This run uses the IHP SG13G2 PDK with a modified .lib file. The gates' delay, capacitance and power values were changed, so the results differ from those of the original IHP SG13G2. The other PDK files (.lef, .gds, wire RC) are unchanged.

[src/rtl/wavelink_bus_pkg.sv]
// Shared Avalon-MM definitions for the wavelink fabric: arbiter states, error word, default widths.
package wavelink_bus_pkg;

   typedef enum logic [1:0] {
      StIdle,
      StGrant,
      StRdwait
   } arb_state_e;

   localparam logic [31:0] AVMM_ERR_DATA = 32'hDEADBEEF;
   localparam int unsigned AVMM_AW       = 16;
   localparam int unsigned AVMM_DW       = 32;

endpackage

[src/rtl/wavelink_avmm_arbiter.sv]
// Two-master, one-slave Avalon-MM arbiter: round-robin grant, one transaction in flight,
// reads bounded by a timeout that returns ERR_DATA so a dead slave cannot hang a master.
module wavelink_avmm_arbiter
   import wavelink_bus_pkg::*;
#(
   parameter int unsigned AW          = AVMM_AW,
   parameter int unsigned DW          = AVMM_DW,
   parameter int unsigned TIMEOUT_CYC = 256,
   parameter logic [31:0] ERR_DATA    = AVMM_ERR_DATA
) (
   input  logic            clk,
   input  logic            reset,
   input  logic [AW-1:0]   m0_address,
   input  logic            m0_read,
   input  logic            m0_write,
   input  logic [DW-1:0]   m0_writedata,
   input  logic [DW/8-1:0] m0_byteenable,
   output logic            m0_waitrequest,
   output logic [DW-1:0]   m0_readdata,
   output logic            m0_readdatavalid,
   input  logic [AW-1:0]   m1_address,
   input  logic            m1_read,
   input  logic            m1_write,
   input  logic [DW-1:0]   m1_writedata,
   input  logic [DW/8-1:0] m1_byteenable,
   output logic            m1_waitrequest,
   output logic [DW-1:0]   m1_readdata,
   output logic            m1_readdatavalid,
   output logic [AW-1:0]   s_address,
   output logic            s_read,
   output logic            s_write,
   output logic [DW-1:0]   s_writedata,
   output logic [DW/8-1:0] s_byteenable,
   input  logic            s_waitrequest,
   input  logic [DW-1:0]   s_readdata,
   input  logic            s_readdatavalid,
   output logic            owner,
   output logic            timeout_pulse
);

   localparam int unsigned   CW       = $clog2(TIMEOUT_CYC);
   localparam logic [CW-1:0] TMO_LAST = CW'(TIMEOUT_CYC - 1);
   localparam logic [DW-1:0] ERR_WORD = DW'(ERR_DATA);

   arb_state_e          state_q, state_d;
   logic                owner_q, owner_d;
   logic                rr_next_q, rr_next_d;
   logic [CW-1:0]       cnt_q, cnt_d;

   logic                req0, req1;
   logic                sel_rd, sel_wr;
   logic [AW-1:0]       sel_addr;
   logic [DW-1:0]       sel_wdata;
   logic [DW/8-1:0]     sel_be;
   logic                rd_valid;
   logic [DW-1:0]       rd_data;

   assign req0      = m0_read | m0_write;
   assign req1      = m1_read | m1_write;
   // read & write together from one master is treated as a write
   assign sel_wr    = owner_q ? m1_write : m0_write;
   assign sel_rd    = (owner_q ? m1_read : m0_read) & ~sel_wr;
   assign sel_addr  = owner_q ? m1_address : m0_address;
   assign sel_wdata = owner_q ? m1_writedata : m0_writedata;
   assign sel_be    = owner_q ? m1_byteenable : m0_byteenable;
   assign owner     = owner_q;

   always_comb begin
      state_d        = state_q;
      owner_d        = owner_q;
      rr_next_d      = rr_next_q;
      cnt_d          = cnt_q;
      s_address      = '0;
      s_read         = 1'b0;
      s_write        = 1'b0;
      s_writedata    = '0;
      s_byteenable   = '0;
      m0_waitrequest = 1'b1;
      m1_waitrequest = 1'b1;
      rd_valid       = 1'b0;
      rd_data        = '0;
      timeout_pulse  = 1'b0;

      unique case (state_q)
         StIdle: begin
            if (req0 || req1) begin
               owner_d = (req0 && req1) ? rr_next_q : req1;
               state_d = StGrant;
            end
         end
         StGrant: begin
            s_address    = sel_addr;
            s_read       = sel_rd;
            s_write      = sel_wr;
            s_writedata  = sel_wdata;
            s_byteenable = sel_be;
            if (owner_q) m1_waitrequest = s_waitrequest;
            else         m0_waitrequest = s_waitrequest;
            if (!sel_rd && !sel_wr) begin
               state_d = StIdle;
            end else if (!s_waitrequest) begin
               if (sel_wr) begin
                  state_d   = StIdle;
                  rr_next_d = ~owner_q;
               end else begin
                  state_d = StRdwait;
                  cnt_d   = '0;
               end
            end
         end
         StRdwait: begin
            cnt_d = cnt_q + CW'(1);
            // real data wins over a coinciding timeout
            if (s_readdatavalid) begin
               rd_valid  = 1'b1;
               rd_data   = s_readdata;
               state_d   = StIdle;
               rr_next_d = ~owner_q;
            end else if (cnt_q == TMO_LAST) begin
               rd_valid      = 1'b1;
               rd_data       = ERR_WORD;
               timeout_pulse = 1'b1;
               state_d       = StIdle;
               rr_next_d     = ~owner_q;
            end
         end
         default: state_d = StIdle;
      endcase

      m0_readdatavalid = rd_valid & ~owner_q;
      m1_readdatavalid = rd_valid & owner_q;
      m0_readdata      = m0_readdatavalid ? rd_data : '0;
      m1_readdata      = m1_readdatavalid ? rd_data : '0;
   end

   always_ff @(posedge clk) begin
      if (reset) begin
         state_q   <= StIdle;
         owner_q   <= 1'b0;
         rr_next_q <= 1'b0;
         cnt_q     <= '0;
      end else begin
         state_q   <= state_d;
         owner_q   <= owner_d;
         rr_next_q <= rr_next_d;
         cnt_q     <= cnt_d;
      end
   end

endmodule

[config.mk]
export PLATFORM = ihp-sg13g2
export DESIGN_NAME = wavelink_avmm_arbiter
export DESIGN_NICKNAME = d
export VERILOG_FILES = /design/src/rtl/wavelink_bus_pkg.sv /design/src/rtl/wavelink_avmm_arbiter.sv
export SDC_FILE = /design/constraint.sdc
export NUM_CORES = 1
export LEC_CHECK = 0
export ABC_CLOCK_PERIOD_IN_PS = 1000
export BUFFER_PORTS_ARGS = -buffer_cell sg13g2_buf_2
export CORE_ASPECT_RATIO = 0.9
export CORE_MARGIN = 30
export CORE_UTILIZATION = 35
export CTS_CLUSTER_DIAMETER = 50
export DETAILED_ROUTE_END_ITERATION = 10
export GPL_ROUTABILITY_DRIVEN = 0
export LIB_FILES = /design/modified/sg13g2_stdcell_typ_1p20V_25C.lib
export PLACE_DENSITY_LB_ADDON = 0.12
export SLEW_MARGIN = 10
export SYNTH_ARGS = -nofsm -noshare
export SYNTH_HDL_FRONTEND = slang
export SYNTH_SLANG_ARGS = --single-unit
[constraint.sdc]
create_clock -name clk -period 1 [get_ports clk]
set_input_delay 0.2 -clock clk [delete_from_list [all_inputs] [get_ports clk]]
set_output_delay 0.2 -clock clk [all_outputs]
set_load 0.01 [all_outputs]
[ihp-sg13g2_excerpts/config.mk]
# Some lines of ihp-sg13g2/config.mk
# A value set with ?= is a default, which the design's own settings replace.
export DONT_USE_CELLS += \
sg13g2_lgcp_1 \
sg13g2_sighold \
sg13g2_slgcp_1 \
sg13g2_dfrbp_2
export IO_PLACER_V ?= Metal2
export IO_PLACER_H ?= Metal3
export MIN_ROUTING_LAYER    ?= Metal2
export MAX_ROUTING_LAYER    ?= Metal5
[ihp-sg13g2_excerpts/tech.lef]
# Some lines of ihp-sg13g2/lef/sg13g2_tech.lef
LAYER Metal2
  TYPE ROUTING ;
  DIRECTION VERTICAL ;
  PITCH 0.48 ;
  WIDTH 0.20 ;
END Metal2
LAYER Metal3
  TYPE ROUTING ;
  DIRECTION HORIZONTAL ;
  PITCH 0.42 ;
  WIDTH 0.20 ;
END Metal3
LAYER Metal4
  TYPE ROUTING ;
  DIRECTION VERTICAL ;
  PITCH 0.48 ;
  WIDTH 0.20 ;
END Metal4
LAYER Metal5
  TYPE ROUTING ;
  DIRECTION HORIZONTAL ;
  PITCH 0.42 ;
  WIDTH 0.20 ;
END Metal5
# Some lines of ihp-sg13g2/lef/sg13g2_stdcell.lef
SITE CoreSite
  CLASS CORE ;
  SIZE 0.48 BY 3.78 ;
END CoreSite
[ihp-sg13g2_excerpts/setRC.tcl]
# Some lines of ihp-sg13g2/setRC.tcl
# kohm/um and pF/um, for estimates until the routed wires are extracted.
set_layer_rc -layer Metal2 -resistance 2.53519E-03 -capacitance 1.69121E-04
set_layer_rc -layer Metal3 -resistance 1.54329E-03 -capacitance 1.82832E-04
set_layer_rc -layer Metal4 -resistance 6.31424E-04 -capacitance 1.66454E-04
set_layer_rc -layer Metal5 -resistance 6.84051E-04 -capacitance 8.57431E-05
set_wire_rc -signal -resistance 2.07259E-03 -capacitance 1.73072E-04
set_wire_rc -clock -resistance 2.48603E-03 -capacitance 1.44812E-04
[ihp-sg13g2_excerpts/modified/cells.lib]
/* modified .lib (not the original values) */
/* Excerpt of the modified library that the flow read. It holds, for a selection of cell families,
   the type with the most instances after synthesis of the first run. Some cells of the worst setup
   path after layout of the first run are included. Delay tables are given for some arcs of that
   path, cut to the rows and columns near its slews and loads. Further tables are examples, with
   their first few index points only. Everything else is left out. */
/* /design/modified/sg13g2_stdcell_typ_1p20V_25C.lib (modified) */
library (sg13g2_stdcell_typ_1p20V_25C) {
  delay_model : table_lookup;
  capacitive_load_unit (1,pf);
  leakage_power_unit : "1pW";
  time_unit : "1ns";
  voltage_unit : "1V";
  nom_voltage : 1.2;
  power_lut_template (POWER_7x7ds1) {
    variable_1 : input_transition_time;
    variable_2 : total_output_net_capacitance;
  }
  lu_table_template (TIMING_DELAY_7x7ds1) {
    variable_1 : input_net_transition;
    variable_2 : total_output_net_capacitance;
  }
  power_lut_template (passive_POWER_7x1ds1) {
    variable_1 : input_transition_time;
  }
  cell (sg13g2_a21oi_1) {
    area : 9.072;
    cell_leakage_power : 41.2117;
    pin (Y) {
      direction : "output";
      function : "!((A1*A2)+B1)";
      timing () {
        related_pin : "A1";
        timing_sense : negative_unate;
        timing_type : combinational;
        cell_rise (TIMING_DELAY_7x7ds1) {
          index_1 ("0.0186, 0.0966");
          index_2 ("0.001, 0.0234, 0.039");
          values ( \
            "0.0511321, 0.194786, 0.292922", \
            "0.0791861, 0.230167, 0.328765" \
          );
        }
      }
      internal_power () {
        related_pin : "B1";
        rise_power (POWER_7x7ds1) {
          index_1 ("0.0186, 0.0966");
          index_2 ("0.001, 0.0234");
          values ( \
            "0.00343946, 0.0041257", \
            "0.00334829, 0.00374402" \
          );
        }
      }
    }
    pin (A1) {
      direction : "input";
      capacitance : 0.00337559;
      rise_capacitance : 0.00334423;
      fall_capacitance : 0.00340695;
    }
    pin (A2) {
      direction : "input";
      capacitance : 0.00341543;
      rise_capacitance : 0.00346732;
      fall_capacitance : 0.00336354;
    }
    pin (B1) {
      direction : "input";
      capacitance : 0.00322368;
      rise_capacitance : 0.00330266;
      fall_capacitance : 0.00314472;
    }
  }
  cell (sg13g2_and2_1) {
    area : 9.072;
    cell_leakage_power : 75.6855;
    pin (X) {
      direction : "output";
      function : "(A*B)";
      timing () {
        related_pin : "A";
        timing_sense : positive_unate;
        timing_type : combinational;
        cell_rise (TIMING_DELAY_7x7ds1) {
          index_1 ("0.0186, 0.0966, 0.174");
          index_2 ("0.001, 0.0234, 0.039");
          values ( \
            "0.0470712, 0.0959082, 0.126937", \
            "0.0699259, 0.119454, 0.150429", \
            "0.0849238, 0.135038, 0.166174" \
          );
        }
      }
    }
    pin (A) {
      direction : "input";
      capacitance : 0.00381384;
      rise_capacitance : 0.00381655;
      fall_capacitance : 0.00381111;
    }
    pin (B) {
      direction : "input";
      capacitance : 0.00380418;
      rise_capacitance : 0.00388425;
      fall_capacitance : 0.00372411;
    }
  }
  cell (sg13g2_buf_1) {
    area : 7.2576;
    cell_leakage_power : 45.23;
    pin (X) {
      direction : "output";
      function : "A";
      timing () {
        related_pin : "A";
        timing_sense : positive_unate;
        timing_type : combinational;
        cell_fall (TIMING_DELAY_7x7ds1) {
          index_1 ("0.0186, 0.0966");
          index_2 ("0.001, 0.0234, 0.039");
          values ( \
            "0.0542792, 0.111128, 0.147057", \
            "0.0880457, 0.1464, 0.182398" \
          );
        }
      }
    }
    pin (A) {
      direction : "input";
      capacitance : 0.00233129;
      rise_capacitance : 0.00236151;
      fall_capacitance : 0.00230107;
    }
  }
  cell (sg13g2_buf_4) {
    area : 14.5152;
    pin (X) {
      direction : "output";
      function : "A";
      timing () {
        related_pin : "A";
        timing_sense : positive_unate;
        timing_type : combinational;
        cell_fall (TIMING_DELAY_7x7ds1) {
          index_1 ("0.0186, 0.0966, 0.174, 0.3294");
          index_2 ("0.001, 0.0936");
          values ( \
            "0.0643179, 0.130445", \
            "0.10284, 0.170007", \
            "0.128261, 0.197576", \
            "0.164433, 0.238738" \
          );
        }
      }
    }
    pin (A) {
      direction : "input";
      capacitance : 0.00381321;
      rise_capacitance : 0.00397498;
      fall_capacitance : 0.00365146;
    }
  }
  cell (sg13g2_dfrbpq_1) {
    area : 48.9888;
    cell_leakage_power : 275.679;
    pin (Q) {
      direction : "output";
      function : "IQ";
      timing () {
        related_pin : "CLK";
        timing_sense : non_unate;
        timing_type : rising_edge;
        cell_rise (TIMING_DELAY_7x7ds1) {
          index_1 ("0.0186, 0.0966, 0.174");
          index_2 ("0.001, 0.0234");
          values ( \
            "0.0953503, 0.135149", \
            "0.118269, 0.158418", \
            "0.133927, 0.174003" \
          );
        }
      }
    }
    pin (CLK) {
      direction : "input";
      capacitance : 0.00332362;
      rise_capacitance : 0.00356322;
      fall_capacitance : 0.00304408;
      internal_power () {
        rise_power (passive_POWER_7x1ds1) {
          index_1 ("0.0186, 0.0966, 0.174");
          values ( \
            "0.0199947, 0.0192955, 0.0193433" \
          );
        }
      }
    }
    pin (D) {
      direction : "input";
      capacitance : 0.00170354;
      rise_capacitance : 0.00169144;
      fall_capacitance : 0.00171566;
    }
    pin (RESET_B) {
      direction : "input";
      capacitance : 0.00610399;
      rise_capacitance : 0.00611591;
      fall_capacitance : 0.00609406;
    }
    ff (IQ,IQN) {
      clear : "RESET_B'";
      clocked_on : "CLK";
      next_state : "D";
    }
  }
  cell (sg13g2_inv_1) {
    area : 5.4432;
    cell_leakage_power : 22.6812;
    pin (Y) {
      direction : "output";
      function : "!(A)";
      timing () {
        related_pin : "A";
        timing_sense : negative_unate;
        timing_type : combinational;
        cell_rise (TIMING_DELAY_7x7ds1) {
          index_1 ("0.0186, 0.0966, 0.174");
          index_2 ("0.001, 0.0234");
          values ( \
            "0.0172743, 0.0713134", \
            "0.0334601, 0.106998", \
            "0.0415458, 0.135265" \
          );
        }
      }
    }
    pin (A) {
      direction : "input";
      capacitance : 0.00352696;
      rise_capacitance : 0.00359062;
      fall_capacitance : 0.00346332;
    }
  }
  cell (sg13g2_mux2_1) {
    area : 18.144;
    cell_leakage_power : 174.901;
    pin (X) {
      direction : "output";
      function : "(!S*A0)+(S*A1)";
      timing () {
        related_pin : "A0";
        timing_sense : positive_unate;
        timing_type : combinational;
        cell_rise (TIMING_DELAY_7x7ds1) {
          index_1 ("0.0186, 0.0966");
          index_2 ("0.001, 0.0234");
          values ( \
            "0.0668757, 0.126655", \
            "0.0969375, 0.156998" \
          );
        }
      }
    }
    pin (A0) {
      direction : "input";
      capacitance : 0.00358691;
      rise_capacitance : 0.00364168;
      fall_capacitance : 0.00353212;
    }
    pin (A1) {
      direction : "input";
      capacitance : 0.00372115;
      rise_capacitance : 0.0037757;
      fall_capacitance : 0.00366659;
    }
    pin (S) {
      direction : "input";
      capacitance : 0.0065149;
      rise_capacitance : 0.0065746;
      fall_capacitance : 0.0064552;
    }
  }
  cell (sg13g2_nand2b_1) {
    area : 9.072;
    cell_leakage_power : 60.4505;
    pin (Y) {
      direction : "output";
      function : "!(!A_N*B)";
      internal_power () {
        related_pin : "B";
        rise_power (POWER_7x7ds1) {
          index_1 ("0.0186, 0.0966, 0.174");
          index_2 ("0.001, 0.0234");
          values ( \
            "0.00366674, 0.00394155", \
            "0.00340709, 0.00370481", \
            "0.00364111, 0.00359653" \
          );
        }
      }
    }
    pin (A_N) {
      direction : "input";
      capacitance : 0.00271304;
      rise_capacitance : 0.00274924;
      fall_capacitance : 0.00267683;
    }
    pin (B) {
      direction : "input";
      capacitance : 0.0036607;
      rise_capacitance : 0.00380389;
      fall_capacitance : 0.00351752;
    }
  }
  cell (sg13g2_nand3b_1) {
    area : 12.7008;
    pin (Y) {
      direction : "output";
      function : "!(!A_N*B*C)";
      timing () {
        related_pin : "C";
        timing_sense : negative_unate;
        timing_type : combinational;
        cell_fall (TIMING_DELAY_7x7ds1) {
          index_1 ("0.0966, 0.174, 0.3294");
          index_2 ("0.001, 0.0234, 0.039");
          values ( \
            "0.0801084, 0.213334, 0.301426", \
            "0.0958142, 0.237846, 0.327085", \
            "0.117737, 0.280002, 0.374308" \
          );
        }
      }
    }
    pin (A_N) {
      direction : "input";
      capacitance : 0.0026893;
      rise_capacitance : 0.00272555;
      fall_capacitance : 0.00265303;
    }
    pin (B) {
      direction : "input";
      capacitance : 0.00359744;
      rise_capacitance : 0.00372534;
      fall_capacitance : 0.00346953;
    }
    pin (C) {
      direction : "input";
      capacitance : 0.00361771;
      rise_capacitance : 0.00376449;
      fall_capacitance : 0.00347092;
    }
  }
  cell (sg13g2_nand4_1) {
    area : 10.8864;
    pin (Y) {
      direction : "output";
      function : "!(A*B*C*D)";
      timing () {
        related_pin : "C";
        timing_sense : negative_unate;
        timing_type : combinational;
        cell_fall (TIMING_DELAY_7x7ds1) {
          index_1 ("0.0186, 0.0966");
          index_2 ("0.001, 0.0234, 0.039");
          values ( \
            "0.0744383, 0.241687, 0.356844", \
            "0.0985496, 0.269876, 0.385424" \
          );
        }
      }
    }
    pin (A) {
      direction : "input";
      capacitance : 0.00347395;
      rise_capacitance : 0.00351199;
      fall_capacitance : 0.00343589;
    }
    pin (B) {
      direction : "input";
      capacitance : 0.00364251;
      rise_capacitance : 0.00375945;
      fall_capacitance : 0.00352556;
    }
    pin (C) {
      direction : "input";
      capacitance : 0.00366517;
      rise_capacitance : 0.00379749;
      fall_capacitance : 0.00353286;
    }
    pin (D) {
      direction : "input";
      capacitance : 0.0036292;
      rise_capacitance : 0.00377674;
      fall_capacitance : 0.00348168;
    }
  }
  cell (sg13g2_nor2_1) {
    area : 7.2576;
    cell_leakage_power : 40.6325;
    pin (Y) {
      direction : "output";
      function : "!(A+B)";
      timing () {
        related_pin : "B";
        timing_sense : negative_unate;
        timing_type : combinational;
        cell_rise (TIMING_DELAY_7x7ds1) {
          index_1 ("0.0186, 0.0966, 0.174");
          index_2 ("0.001, 0.0234, 0.039");
          values ( \
            "0.0219751, 0.104088, 0.159946", \
            "0.0361573, 0.125977, 0.181896", \
            "0.043818, 0.146598, 0.203316" \
          );
        }
      }
    }
    pin (A) {
      direction : "input";
      capacitance : 0.00416573;
      rise_capacitance : 0.00412669;
      fall_capacitance : 0.00420478;
    }
    pin (B) {
      direction : "input";
      capacitance : 0.00399911;
      rise_capacitance : 0.00410009;
      fall_capacitance : 0.00389812;
    }
  }
  cell (sg13g2_o21ai_1) {
    area : 9.072;
    cell_leakage_power : 64.5864;
    pin (Y) {
      direction : "output";
      function : "!((A1+A2)*B1)";
      timing () {
        related_pin : "A1";
        timing_sense : negative_unate;
        timing_type : combinational;
        cell_rise (TIMING_DELAY_7x7ds1) {
          index_1 ("0.0186, 0.0966");
          index_2 ("0.001, 0.0234, 0.039");
          values ( \
            "0.0414417, 0.138649, 0.20521", \
            "0.0591159, 0.15874, 0.225477" \
          );
        }
      }
    }
    pin (A1) {
      direction : "input";
      capacitance : 0.00455159;
      rise_capacitance : 0.00467664;
      fall_capacitance : 0.00442654;
    }
    pin (A2) {
      direction : "input";
      capacitance : 0.00450981;
      rise_capacitance : 0.00476218;
      fall_capacitance : 0.00425744;
    }
    pin (B1) {
      direction : "input";
      capacitance : 0.004333;
      rise_capacitance : 0.00445449;
      fall_capacitance : 0.00421151;
    }
  }
  cell (sg13g2_or2_1) {
    area : 9.072;
    cell_leakage_power : 63.1923;
    pin (X) {
      direction : "output";
      function : "(A+B)";
      timing () {
        related_pin : "A";
        timing_sense : positive_unate;
        timing_type : combinational;
        cell_rise (TIMING_DELAY_7x7ds1) {
          index_1 ("0.0186, 0.0966, 0.174");
          index_2 ("0.001, 0.0234, 0.039");
          values ( \
            "0.0400204, 0.0868621, 0.1177", \
            "0.0664066, 0.11362, 0.144495", \
            "0.0834229, 0.131253, 0.162099" \
          );
        }
      }
    }
    pin (A) {
      direction : "input";
      capacitance : 0.00301187;
      rise_capacitance : 0.00300035;
      fall_capacitance : 0.00302339;
    }
    pin (B) {
      direction : "input";
      capacitance : 0.00280249;
      rise_capacitance : 0.00286573;
      fall_capacitance : 0.00273923;
    }
  }
  cell (sg13g2_tiehi) {
    area : 7.2576;
    cell_leakage_power : 19.7425;
    pin (L_HI) {
      direction : "output";
      function : "1";
    }
  }
  cell (sg13g2_xor2_1) {
    area : 14.5152;
    cell_leakage_power : 136.765;
    pin (X) {
      direction : "output";
      function : "(A^B)";
      timing () {
        related_pin : "A";
        timing_sense : non_unate;
        timing_type : combinational;
        cell_rise (TIMING_DELAY_7x7ds1) {
          index_1 ("0.0186, 0.0966, 0.174");
          index_2 ("0.001, 0.0234");
          values ( \
            "0.0416956, 0.135374", \
            "0.0620111, 0.158875", \
            "0.0744435, 0.178657" \
          );
        }
      }
    }
    pin (A) {
      direction : "input";
      capacitance : 0.00649216;
      rise_capacitance : 0.00656942;
      fall_capacitance : 0.00641487;
    }
    pin (B) {
      direction : "input";
      capacitance : 0.00580324;
      rise_capacitance : 0.00589495;
      fall_capacitance : 0.00571153;
    }
  }
}
# results with the modified .lib
Cells and area after synthesis of the first run, for the excerpt's cell types
{"cell": "a21oi_1", "n": 76, "total_area_um2": 689.5}
{"cell": "nand2b_1", "n": 58, "total_area_um2": 526.2}
{"cell": "nor2_1", "n": 58, "total_area_um2": 420.9}
{"cell": "and2_1", "n": 20, "total_area_um2": 181.4}
{"cell": "buf_1", "n": 20, "total_area_um2": 145.2}
{"cell": "o21ai_1", "n": 15, "total_area_um2": 136.1}
{"cell": "dfrbpq_1", "n": 12, "total_area_um2": 587.9}
{"cell": "buf_4", "n": 9, "total_area_um2": 130.6}
{"cell": "inv_1", "n": 9, "total_area_um2": 49.0}
{"cell": "or2_1", "n": 3, "total_area_um2": 27.2}
{"cell": "mux2_1", "n": 2, "total_area_um2": 36.3}
{"cell": "nand3b_1", "n": 2, "total_area_um2": 25.4}
{"cell": "nand4_1", "n": 2, "total_area_um2": 21.8}
{"cell": "xor2_1", "n": 1, "total_area_um2": 14.5}
{"cell": "tiehi", "n": 1, "total_area_um2": 7.3}
{"cell": "types not in the excerpt (16)", "n": 98, "total_area_um2": 930.7}
{"cell": "total", "n": 386, "total_area_um2": 3929.9}

Worst setup path after layout of the first run, arc by arc
Extracted parasitics: loads include the wires, and delays are computed at the effective capacitance, not at the whole load.
{"block": "layout_launch", "path_kind": "flip-flop to output port", "launch_clk_at_ns": 0.1832}
{"cell": "dfrbpq_1", "arc": "CLK to Q", "edge_in_out": "rise to rise", "input_wire_delay_ns": 0.0000, "input_slew_ns": 0.0499, "fanout": 2, "output_load_pF": 0.0099, "cell_delay_ns": 0.1203, "out_arrival_ns": 0.3035}
{"cell": "nand4_1", "arc": "C to Y", "edge_in_out": "rise to fall", "input_wire_delay_ns": 0.0001, "input_slew_ns": 0.0303, "fanout": 1, "output_load_pF": 0.0068, "cell_delay_ns": 0.1217, "out_arrival_ns": 0.4253}
{"cell": "buf_4", "arc": "A to X", "edge_in_out": "fall to fall", "input_wire_delay_ns": 0.0001, "input_slew_ns": 0.1017, "fanout": 3, "output_load_pF": 0.0201, "cell_delay_ns": 0.1183, "out_arrival_ns": 0.5436}
{"cell": "o21ai_1", "arc": "A1 to Y", "edge_in_out": "fall to rise", "input_wire_delay_ns": 0.0002, "input_slew_ns": 0.0329, "fanout": 2, "output_load_pF": 0.0130, "cell_delay_ns": 0.0969, "out_arrival_ns": 0.6407}
{"cell": "nand3b_1", "arc": "C to Y", "edge_in_out": "rise to fall", "input_wire_delay_ns": 0.0001, "input_slew_ns": 0.0978, "fanout": 1, "output_load_pF": 0.0144, "cell_delay_ns": 0.1597, "out_arrival_ns": 0.8006}
{"cell": "buf_4", "arc": "A to X", "edge_in_out": "fall to fall", "input_wire_delay_ns": 0.0003, "input_slew_ns": 0.1389, "fanout": 2, "output_load_pF": 0.0375, "cell_delay_ns": 0.1434, "out_arrival_ns": 0.9442}
{"cell": "buf_16", "arc": "A to X", "edge_in_out": "fall to fall", "input_wire_delay_ns": 0.0005, "input_slew_ns": 0.0467, "fanout": 8, "output_load_pF": 0.0628, "cell_delay_ns": 0.0899, "out_arrival_ns": 1.0346}
{"cell": "buf_1", "arc": "A to X", "edge_in_out": "fall to fall", "input_wire_delay_ns": 0.0008, "input_slew_ns": 0.0286, "fanout": 1, "output_load_pF": 0.0095, "cell_delay_ns": 0.0802, "out_arrival_ns": 1.1156}
{"cell": "nor2_1", "arc": "B to Y", "edge_in_out": "fall to rise", "input_wire_delay_ns": 0.0001, "input_slew_ns": 0.0395, "fanout": 1, "output_load_pF": 0.0115, "cell_delay_ns": 0.0652, "out_arrival_ns": 1.1809}
{"cell": "buf_2", "arc": "A to X", "edge_in_out": "rise to rise", "input_wire_delay_ns": 0.0002, "input_slew_ns": 0.0703, "fanout": 1, "output_load_pF": 0.0142, "cell_delay_ns": 0.1042, "out_arrival_ns": 1.2853}
{"block": "layout_capture", "t_arrival_ns": 1.2856, "required_time_ns": 0.8000, "setup_slack_ns": -0.4856}

# results with the modified .lib
==> results.yml, run 1 <==
sta:
  finalMaxSlewViolations: 0
  setup_viol: 122
  worst_slack_ns: -0.486
  worst_slew_pin_slew_ns: 0.226
  finalCritPeriodShare_pct: 149
  slew_headroom_pct: 91.0
  fin_crit_ns: 1.49
  finalHoldViolCount: 0
  whs_ns: 0.239
  rsz0062_at_grt: "true"
  fmax_ghz: 0.673
  fanout_violations: 0
  clock_skew_ns: 0.00158
cells_and_area:
  diodes: 0
  final_cell_mix: "buf_2 (231), buf_8 (70), a21oi_2 (68)"
  regArea_um2: 597
  fin_util_pct: 86.0
  drive_gt1_share_pct: 61.5
  final_cell_count_no_fill: 748
  fin_nets: 894
  num-fill-cells: 338
  final_common_cell: "buf_2"
  syn_to_final_growth_pct: 139
  multi_input_area_um2: 3430
pwr:
  cellLeakagePower_nw: 96.4
  cellPowerDensity_nw_per_um2: 331
  peakVddDrop_mv: 7.18
  finalPower_mw: 3.12
synthesis:
  synth_cell_types: 31
  ys_seq_area_share_pct: 15.0
  synth_area_leaders: "a21oi_1 (18%), dfrbpq_1 (15%), nand2b_1 (13%)"
  avgSynthCellArea_um2: 10.2
  ys_warn_count: 1
  netlist_area_um2: 3930
  ys_ff_latch: 12
  synth_top_area_share_pct: 17.5
  synth_comb_area_leader: "simple AND/OR/NAND/NOR gates"
  synth_compound_area_share_pct: 25.5
  syn_inst: 386
  synth.mux.area_fraction_pct: 0.923
  yosys.area_share.simple_pct: 47.7
  synth_area_leader_cell: "a21oi_1"
  synth_xor_area_share_pct: 0.369
cts:
  cts-root-buf: "buf_4"
  clk_pin_slew_ns: 0.05
  cts_tree: "done"
  clk_latency_ns: 0.18
  cts_buffers: 3
  cts.path.max_buffers: 2
  htree_levels: 1
  clock_sinks: 12
hold_path:
  hold_class: "in -> reg"
floorplan:
  start_util_pct: 35.9
  row_count: 26
  die_y_um: 161
  core-area_um2: 10900
  nWellTaps: 0
  die_w_um: 172
  ios: 268
  dieArea_um2: 27600
grt:
  grtUsageTotal_pct: 11.5
  grt_max_degree: 9
  grt_overflow: 0
  grt_first_pass_wirelength_mm: 34.1
  antenna_found_initial: 0
  grt_pass1_vias: 3994
critical_path:
  crit_type: "reg -> out"
  path_max_fanout: 8
  endpoint_kind: "output port"
  worstPathRequired_ns: 0.80
  start_kind: "register"
  crit_arrival_ns: 1.29
run_status:
  status: "finished, violations left"
  violations: "negative setup slack"
drt:
  drc: 0
  drt_first_pass_iters: 4
  wire_per_inst_um: 38.1
  vias: 4551
  drtAntennaViolNets: 0
  drt_iter0_markers: 553
  vias_per_cell: 6.08
  wl_mm: 28.5
place:
  hpwl_mm: 18.8
  post-place-ws_ns: -0.105
  dpl.cell_count: 714
  io_buffer_count: 267
job:
  max_cap_violations: 0
power breakdown:
| group | total (mW) | switching [mW] | internal, mW |
|---|---|---|---|
| logic | 1.63 | 0.619 | 1.01 |
| registers | 1.21 | 0.00892 | 1.20 |
| clock network | 0.279 | 0.115 | 0.164 |
| total | 3.12 | 0.743 | 2.38 |
critical path, cell delays in order (launching register included):
cell and delay [ns]:
dfrbpq_1 0.12, nand4_1 0.12, buf_4 0.12, o21ai_1 0.10, nand3b_1 0.16, buf_4 0.14
buf_16 0.09, buf_1 0.08, nor2_1 0.07, buf_2 0.10
final timing paths:
check	to	slack [ns]	startpoint	cells past startpoint
setup / recovery	m0_readdata[0]	-0.49	cnt_q[2]$_SDFFE_PP0P_	9
setup reg to reg	rr_next_q$_SDFFE_PP0P_	0.06	cnt_q[2]$_SDFFE_PP0P_	6
hold reg to reg	owner$_SDFFE_PP0P_	0.27	rr_next_q$_SDFFE_PP0P_	2
hold / removal	cnt_q[5]$_SDFFE_PP0P_	0.24	reset	3
registers in the layout, summed over array words and instances, names as in the netlist:
name and flops:
state_q 2, rr_next_q 1, owner 1, cnt_q 8
cell families after synthesis:
group	after synthesis
compound gates	104
xor+xnor	1
other cells	1
buf+inv	42
mux	2
simple gates	224
flops	12
stage by stage:
| stage | setup TNS [ns] | area (µm²) |
|---|---|---|
| 2_1_floorplan | 0 | 4010 |
| 3_3_place_gp | -2.83 | 6860 |
| 3_5_place_dp | -6.15 | 6870 |
| 4_1_cts | -23.46 | 8800 |
| 5_1_grt | -36.60 | 9410 |
| 6_report | -30.33 | 9410 |
Yosys cell counts (all sizes together):
cell     n
tiehi    1
xor2     1
nand4    2
nand2b  58
dfrbpq  12
nand3b   2
nand2   58
a22oi    3
and3     2
nor2    59
nor3     5
inv      9
o21ai   15
a21oi   85
and4     1
and2    20
nor2b    5
mux2     2
or2      3
buf     33
a221oi   1
nand3    5
nor4     4
area by class of cell:
class	count	area share, %
Timing Repair Buffer	381	55.1
Multi-Input combinational cell	331	36.5
Sequential cell	12	6.34
Tie cell	12	0.925
Inverter	9	0.655
Clock buffer	3	0.463
layer usage:
layer	wire length, µm	vias to the layer above	share of wire (%)	GRT usage [%]
Metal1	-	1986	-	-
Metal2	14500	2178	51	30.9
Metal3	11100	373	39	16.0
Metal4	2810	14	9.8	0.544
Metal5	110	-	0.39	0
what timing repair did:
item	4_1_cts	5_1_grt
endpoints found under the setup margin	133	129
resized for setup	202	57
pin swaps	32	15
hold buffers	0	0
setup buffers	24	10
Note: power is estimated with default switching activity, not from simulation.
==> run 2, diff against run 1 <==
--- a/config.mk
+++ b/config.mk
@@ -10,9 +10,11 @@
 export CORE_ASPECT_RATIO = 0.9
 export CORE_MARGIN = 30
 export CORE_UTILIZATION = 35
+export CTS_BUF_LIST = sg13g2_buf_8
 export CTS_CLUSTER_DIAMETER = 50
 export DETAILED_ROUTE_END_ITERATION = 10
 export GPL_ROUTABILITY_DRIVEN = 0
+export HOLD_SLACK_MARGIN = 0.12
 export LIB_FILES = /design/modified/sg13g2_stdcell_typ_1p20V_25C.lib
 export PLACE_DENSITY_LB_ADDON = 0.12
 export SLEW_MARGIN = 10
# results with the modified .lib
==> run 2 against run 1 <==
Sequential power barely moved. Global-route usage rose by 0.18 points. Sequential share of layout area rose by 0.22 points. Flip-flop and latch count did not move. Maximum frequency rose by 12%. Non-clock buffer count fell by 8. Design area fell by 3.7%. Total power rose by 5.2%. The flow still finishes with violations (negative setup slack).
==> results.yml, run 2 (same netlist as run 1, synthesis figures left out) <==
floorplan:
  ios: 268
  core-area_um2: 10900
  nWellTaps: 0
  dieArea_um2: 27600
  start_util_pct: 35.9
  row_count: 26
  die_w_um: 172
  die_y_um: 161
critical_path:
  crit_arrival_ns: 1.13
  r2r_slack_ns: 0.07
  r2r_cells: 6
  endpoint_kind: "output port"
  worstPathRequired_ns: 0.80
  rr_startpoint: "cnt_q[2]$_SDFFE_PP0P_"
  start_kind: "register"
  crit_type: "reg -> out"
  rr_endpoint: "rr_next_q$_SDFFE_PP0P_"
  path_max_fanout: 7
cells_and_area:
  top_regs: "cnt_q (8), state_q (2)"
  fin_util_pct: 82.8
  syn_to_final_growth_pct: 131
  diodes: 0
  fin_area_um2: 9060
  regArea_um2: 595
  fin_nets: 886
  multi_input_area_um2: 3370
  final_common_cell: "buf_2"
  top_register: "cnt_q"
  largest_register_ffs: 8
  final_cell_mix: "buf_2 (241), a21oi_2 (64), buf_8 (64)"
  final_cell_count_no_fill: 740
  drive_gt1_share_pct: 60.0
  num-fill-cells: 401
job:
  max_cap_violations: 0
grt:
  grt_use_metal3_pct: 15.9
  grt_pass1_vias: 4008
  antenna_found_initial: 0
  grtUsageTotal_pct: 11.6
  grt_max_degree: 9
  grt_first_pass_wirelength_mm: 34.7
  grt_overflow: 0
  grt.metal4_usage_pct: 0.896
  grt.busiest_layer: "Metal2"
  metal2_usage_pct: 31.3
cts:
  clock_sinks: 12
  cts_tree: "done"
  htree_levels: 1
  cts.path.max_buffers: 2
  cts_buffers: 3
  cts-root-buf: "buf_8"
  clk_pin_slew_ns: 0.03
  clk_latency_ns: 0.13
pwr:
  cellLeakagePower_nw: 97.2
  peakVddDrop_mv: 5.18
  cellPowerDensity_nw_per_um2: 362
drt:
  wl_mm: 27.3
  vias: 4378
  vias_per_cell: 5.92
  wire_per_inst_um: 36.9
  drtAntennaViolNets: 0
  drt_first_pass_iters: 5
  drt_iter0_markers: 420
  drc: 0
sta:
  finalMaxSlewViolations: 0
  worst_slack_ns: -0.332
  fin_crit_ns: 1.33
  setup_viol: 121
  whs_ns: 0.263
  rsz0062_at_grt: "true"
  fmax_ghz: 0.751
  finalHoldViolCount: 0
  slew_headroom_pct: 90.3
  setup_tns_ns: -19.78
  finalCritPeriodShare_pct: 133
  fanout_violations: 0
  clock_skew_ns: 0.00193
  worst_slew_pin_slew_ns: 0.242
place:
  dpl.cell_count: 714
  io_buffer_count: 267
  hpwl_mm: 18.8
  placed_cell_area_um2: 6870
hold_path:
  min_from: "rr_next_q$_SDFFE_PP0P_"
  whs_path_depth: 2
  worstHoldEndpoint: "owner$_SDFFE_PP0P_"
  hold_class: "reg -> reg"
run_status:
  violations: "negative setup slack"
  status: "finished, violations left"
[run 2: area by class of cell]
class | count | area share [%]
repair buffers | 373 | 53.9
inverters | 9 | 0.681
tie cells | 12 | 0.961
clock buffers | 3 | 0.781
flip-flops and latches | 12 | 6.57
multi-input cells | 331 | 37.1
[run 2: through the flow]
step	total power [mW]	setup slack, ns
6_report	3.28	-0.332
5_1_grt	3.37	-0.414
4_1_cts	3.19	-0.239
3_5_place_dp	2.31	-0.105
3_3_place_gp	2.29	-0.0652
2_1_floorplan	1.71	0.00142
[run 2: power by group]
part           internal (mW)  switching, mW
logic                  0.999          0.608
registers               1.21        0.00836
clock network          0.328          0.127
total                   2.54          0.743
[run 2: what timing repair did]
action / 4_1_cts / 5_1_grt
endpoints found under the setup margin: 133 / 124
resized for setup: 201 / 30
hold buffers: 0 / 0
endpoints found under the hold margin: 0 / 0
setup buffers: 21 / 3
pin swaps: 32 / 8
[run 2: critical path: stages (launching register included)]
cell and delay [ns]:
dfrbpq_2 0.11, nand4_1 0.12, buf_2 0.12, nor4_2 0.09
buf_8 0.12, buf_1 0.11, a21oi_1 0.11, nor2_1 0.10
buf_2 0.12
[run 2: worst max path at each step]
stage / depth (start not counted) / from / slack, ns / end
global placement: 8 / cnt_q[3]$_SDFFE_PP0P_ / -0.07 / m0_readdata[7]
global route: 8 / cnt_q[0]$_SDFFE_PP0P_ / -0.41 / m0_readdata[7]
finish: 8 / cnt_q[7]$_SDFFE_PP0P_ / -0.33 / m0_readdata[7]
CTS: 8 / cnt_q[2]$_SDFFE_PP0P_ / -0.24 / m0_readdata[3]
floorplan: 7 / cnt_q[1]$_SDFFE_PP0P_ / 0.001 / m1_readdata[10]
detailed placement: 8 / cnt_q[3]$_SDFFE_PP0P_ / -0.11 / m0_readdata[28]
[run 2: per-layer routing]
layer / wire length, µm / vias to the layer above
Metal1: - / 1973
Metal2: 14100 / 2074
Metal3: 10600 / 323
Metal4: 2630 / 8
Metal5: 32 / -
==> run 3, diff against run 2 <==
--- a/config.mk
+++ b/config.mk
@@ -5,6 +5,7 @@
 export SDC_FILE = /design/constraint.sdc
 export NUM_CORES = 1
 export LEC_CHECK = 0
+export ABC_AREA = 1
 export ABC_CLOCK_PERIOD_IN_PS = 1000
 export BUFFER_PORTS_ARGS = -buffer_cell sg13g2_buf_2
 export CORE_ASPECT_RATIO = 0.9
@@ -16,7 +17,7 @@
 export GPL_ROUTABILITY_DRIVEN = 0
 export HOLD_SLACK_MARGIN = 0.12
 export LIB_FILES = /design/modified/sg13g2_stdcell_typ_1p20V_25C.lib
-export PLACE_DENSITY_LB_ADDON = 0.12
+export PLACE_DENSITY = 0.8
 export SLEW_MARGIN = 10
 export SYNTH_ARGS = -nofsm -noshare
 export SYNTH_HDL_FRONTEND = slang
# results with the modified .lib
==> run 3 against run 2 <==
The run still ends with negative setup slack unresolved. Clock power up 1%. Sequential share of layout area increased by 0.55 points. Highest routed layer is now Metal4. Design area down 7.1%. Utilization shrank 4.9 points. Clock skew up 0.00099 ns. Critical path type unchanged. Die area decreased by 1.7%. Via count down 5.2%. Maximum frequency rose by 6.8%. Sequential power is 3% higher. Combinational power grew 37%. Critical endpoint is now m1_readdata[27]. First-iteration DRC count is 15% lower. Setup slack better by 0.085 ns.
==> results.yml, run 3 <==
pwr:
  cellPowerDensity_nw_per_um2: 465
  peakVddDrop_mv: 9.36
  finalPower_mw: 3.92
  cellLeakagePower_nw: 98.3
cells_and_area:
  diodes: 0
  num-fill-cells: 462
  final_common_cell: "buf_2"
  fin_area_um2: 8420
  fin_nets: 913
  top_register: "cnt_q"
  final_cell_mix: "buf_2 (271), inv_1 (74), o21ai_1 (65)"
  syn_to_final_growth_pct: 120
  top_regs: "cnt_q (8), state_q (2)"
  drive_gt1_share_pct: 55.9
  fin_util_pct: 77.9
  largest_register_ffs: 8
critical_path:
  rr_endpoint: "cnt_q[5]$_SDFFE_PP0P_"
  r2r_cells: 7
  start_kind: "register"
  crit_start: "cnt_q[2]$_SDFFE_PP0P_"
  path_max_fanout: 8
  crit_type: "reg -> out"
  rr_startpoint: "state_q[1]$_SDFFE_PP0P_"
  crit_arrival_ns: 1.05
  r2r_slack_ns: 0.05
  endpoint_kind: "output port"
  critPathCapture: "m1_readdata[27]"
  worstPathRequired_ns: 0.80
hold_path:
  hold_class: "reg -> reg"
  min_from: "rr_next_q$_SDFFE_PP0P_"
sta:
  fmax_ghz: 0.802
  rsz0062_at_grt: "true"
  finalCritPeriodShare_pct: 125
  setup_tns_ns: -11.24
  slew_headroom_pct: 91.4
  clock_skew_ns: 0.00292
  fin_crit_ns: 1.25
  fanout_violations: 0
  finalMaxSlewViolations: 0
  worst_slack_ns: -0.247
  setup_viol: 96
  finalHoldViolCount: 0
  worst_slew_pin_slew_ns: 0.217
place:
  placed_cell_area_um2: 7010
  hpwl_mm: 19.2
  post-place-ws_ns: -0.162
  io_buffer_count: 267
cts:
  cts-root-buf: "buf_8"
  cts_tree: "done"
  clk_pin_slew_ns: 0.03
  clk_latency_ns: 0.13
  htree_levels: 1
  holdBufCountCts: 0
  cts.path.max_buffers: 2
  clock_sinks: 12
  cts_buffers: 3
grt:
  grt_overflow: 0
  grtUsageTotal_pct: 10.0
  antenna_found_initial: 0
  grt_pass1_vias: 3535
  grt_max_degree: 9
  grt_first_pass_wirelength_mm: 29.9
drt:
  drt_first_pass_iters: 4
  drtAntennaViolNets: 0
  wl_mm: 23.1
  vias_per_cell: 5.40
  wire_per_inst_um: 30.1
  drt_iter0_markers: 359
  vias: 4151
  drc: 0
synthesis:
  avgSynthCellArea_um2: 9.28
  synth_cell_types: 24
  synth_ff_type: "dfrbpq_1"
  ys_warn_count: 1
  yosys-top-cells-count: "inv_1 (79), nor2_1 (70), o21ai_1 (65), a21oi_1 (60)"
  synth_area_leader_cell: "o21ai_1"
  synth_top_area_share_pct: 15.4
  synth_area_leaders: "o21ai_1 (15%), dfrbpq_1 (15%), a21oi_1 (14%)"
  yosysMostFrequentCell: "inv_1"
  syn_inst: 412
  netlist_area_um2: 3820
  ys_seq_area_share_pct: 15.4
  ys_ff_latch: 12
floorplan:
  die_y_um: 159
  core-area_um2: 10800
  nWellTaps: 0
  start_util_pct: 35.4
  row_count: 26
  ios: 268
  dieArea_um2: 27100
  die_w_um: 170
run_status:
  status: "finished, violations left"
  violations: "negative setup slack"
job:
  max_cap_violations: 0
run 3: repair_timing:
item	4_1_cts	5_1_grt
pin swaps	2	5
setup buffers	17	7
setup endpoints to repair	111	114
gates resized for setup	63	100
run 3: routing by layer:
metal	up-vias	wire [µm]	GRT usage, %	share of wire (%)
Metal5	-	0	0	0
Metal4	0	1170	0.113	5.1
Metal3	182	8550	13.3	37
Metal2	1959	13400	28.4	58
Metal1	2010	-	-	-
run 3: cells by family (layout without fill, tap and decap cells):
kind of cell | count (synthesis) | count (layout) | synth area share, %
buf+inv | 111 | 456 | 19.2
compound gates | 127 | 127 | 30.2
flops | 12 | 12 | 15.4
simple gates | 161 | 161 | 35.1
other cells | 1 | 12 | 0.190
run 3: worst min-delay path by stage:
stage | to | slack (ns) | depth (start not counted)
floorplan | rr_next_q$_SDFFE_PP0P_ | 0.18 | 2
global placement | rr_next_q$_SDFFE_PP0P_ | 0.18 | 2
detailed placement | rr_next_q$_SDFFE_PP0P_ | 0.18 | 2
CTS | rr_next_q$_SDFFE_PP0P_ | 0.19 | 2
global route | cnt_q[7]$_SDFFE_PP0P_ | 0.22 | 2
finish | rr_next_q$_SDFFE_PP0P_ | 0.19 | 2
run 3: where the power goes:
part	internal [mW]	switching, mW
Clock	0.332	0.128
Sequential	1.24	0.0180
Combinational	1.35	0.845
run 3: through the flow:
stage	hold WS [ns]	instances
5_1_grt	0.216	768
3_3_place_gp	0.183	741
2_1_floorplan	0.176	423
3_5_place_dp	0.184	742
4_1_cts	0.189	763
6_report	0.188	768
run 3: layout make-up:
type / count / area (µm²) / area share, %
Clock inverter: 1 / 5.44 / 0.0647
Inverter: 82 / 492 / 5.84
Sequential cell: 12 / 599 / 7.11
Clock buffer: 3 / 70.8 / 0.841
Multi-Input combinational cell: 288 / 2850 / 33.9
Timing Repair Buffer: 370 / 4310 / 51.2
Tie cell: 12 / 87.1 / 1.03
run 3: worst max-delay path, cell delays in order (launching register included):
cell	delay, ns
dfrbpq_2	0.12
inv_4	0.02
nor4_2	0.10
nand2_2	0.07
nor3_2	0.06
nor2b_2	0.08
nor2b_2	0.13
buf_8	0.14
nor2b_2	0.03
nor2_1	0.05
buf_2	0.10
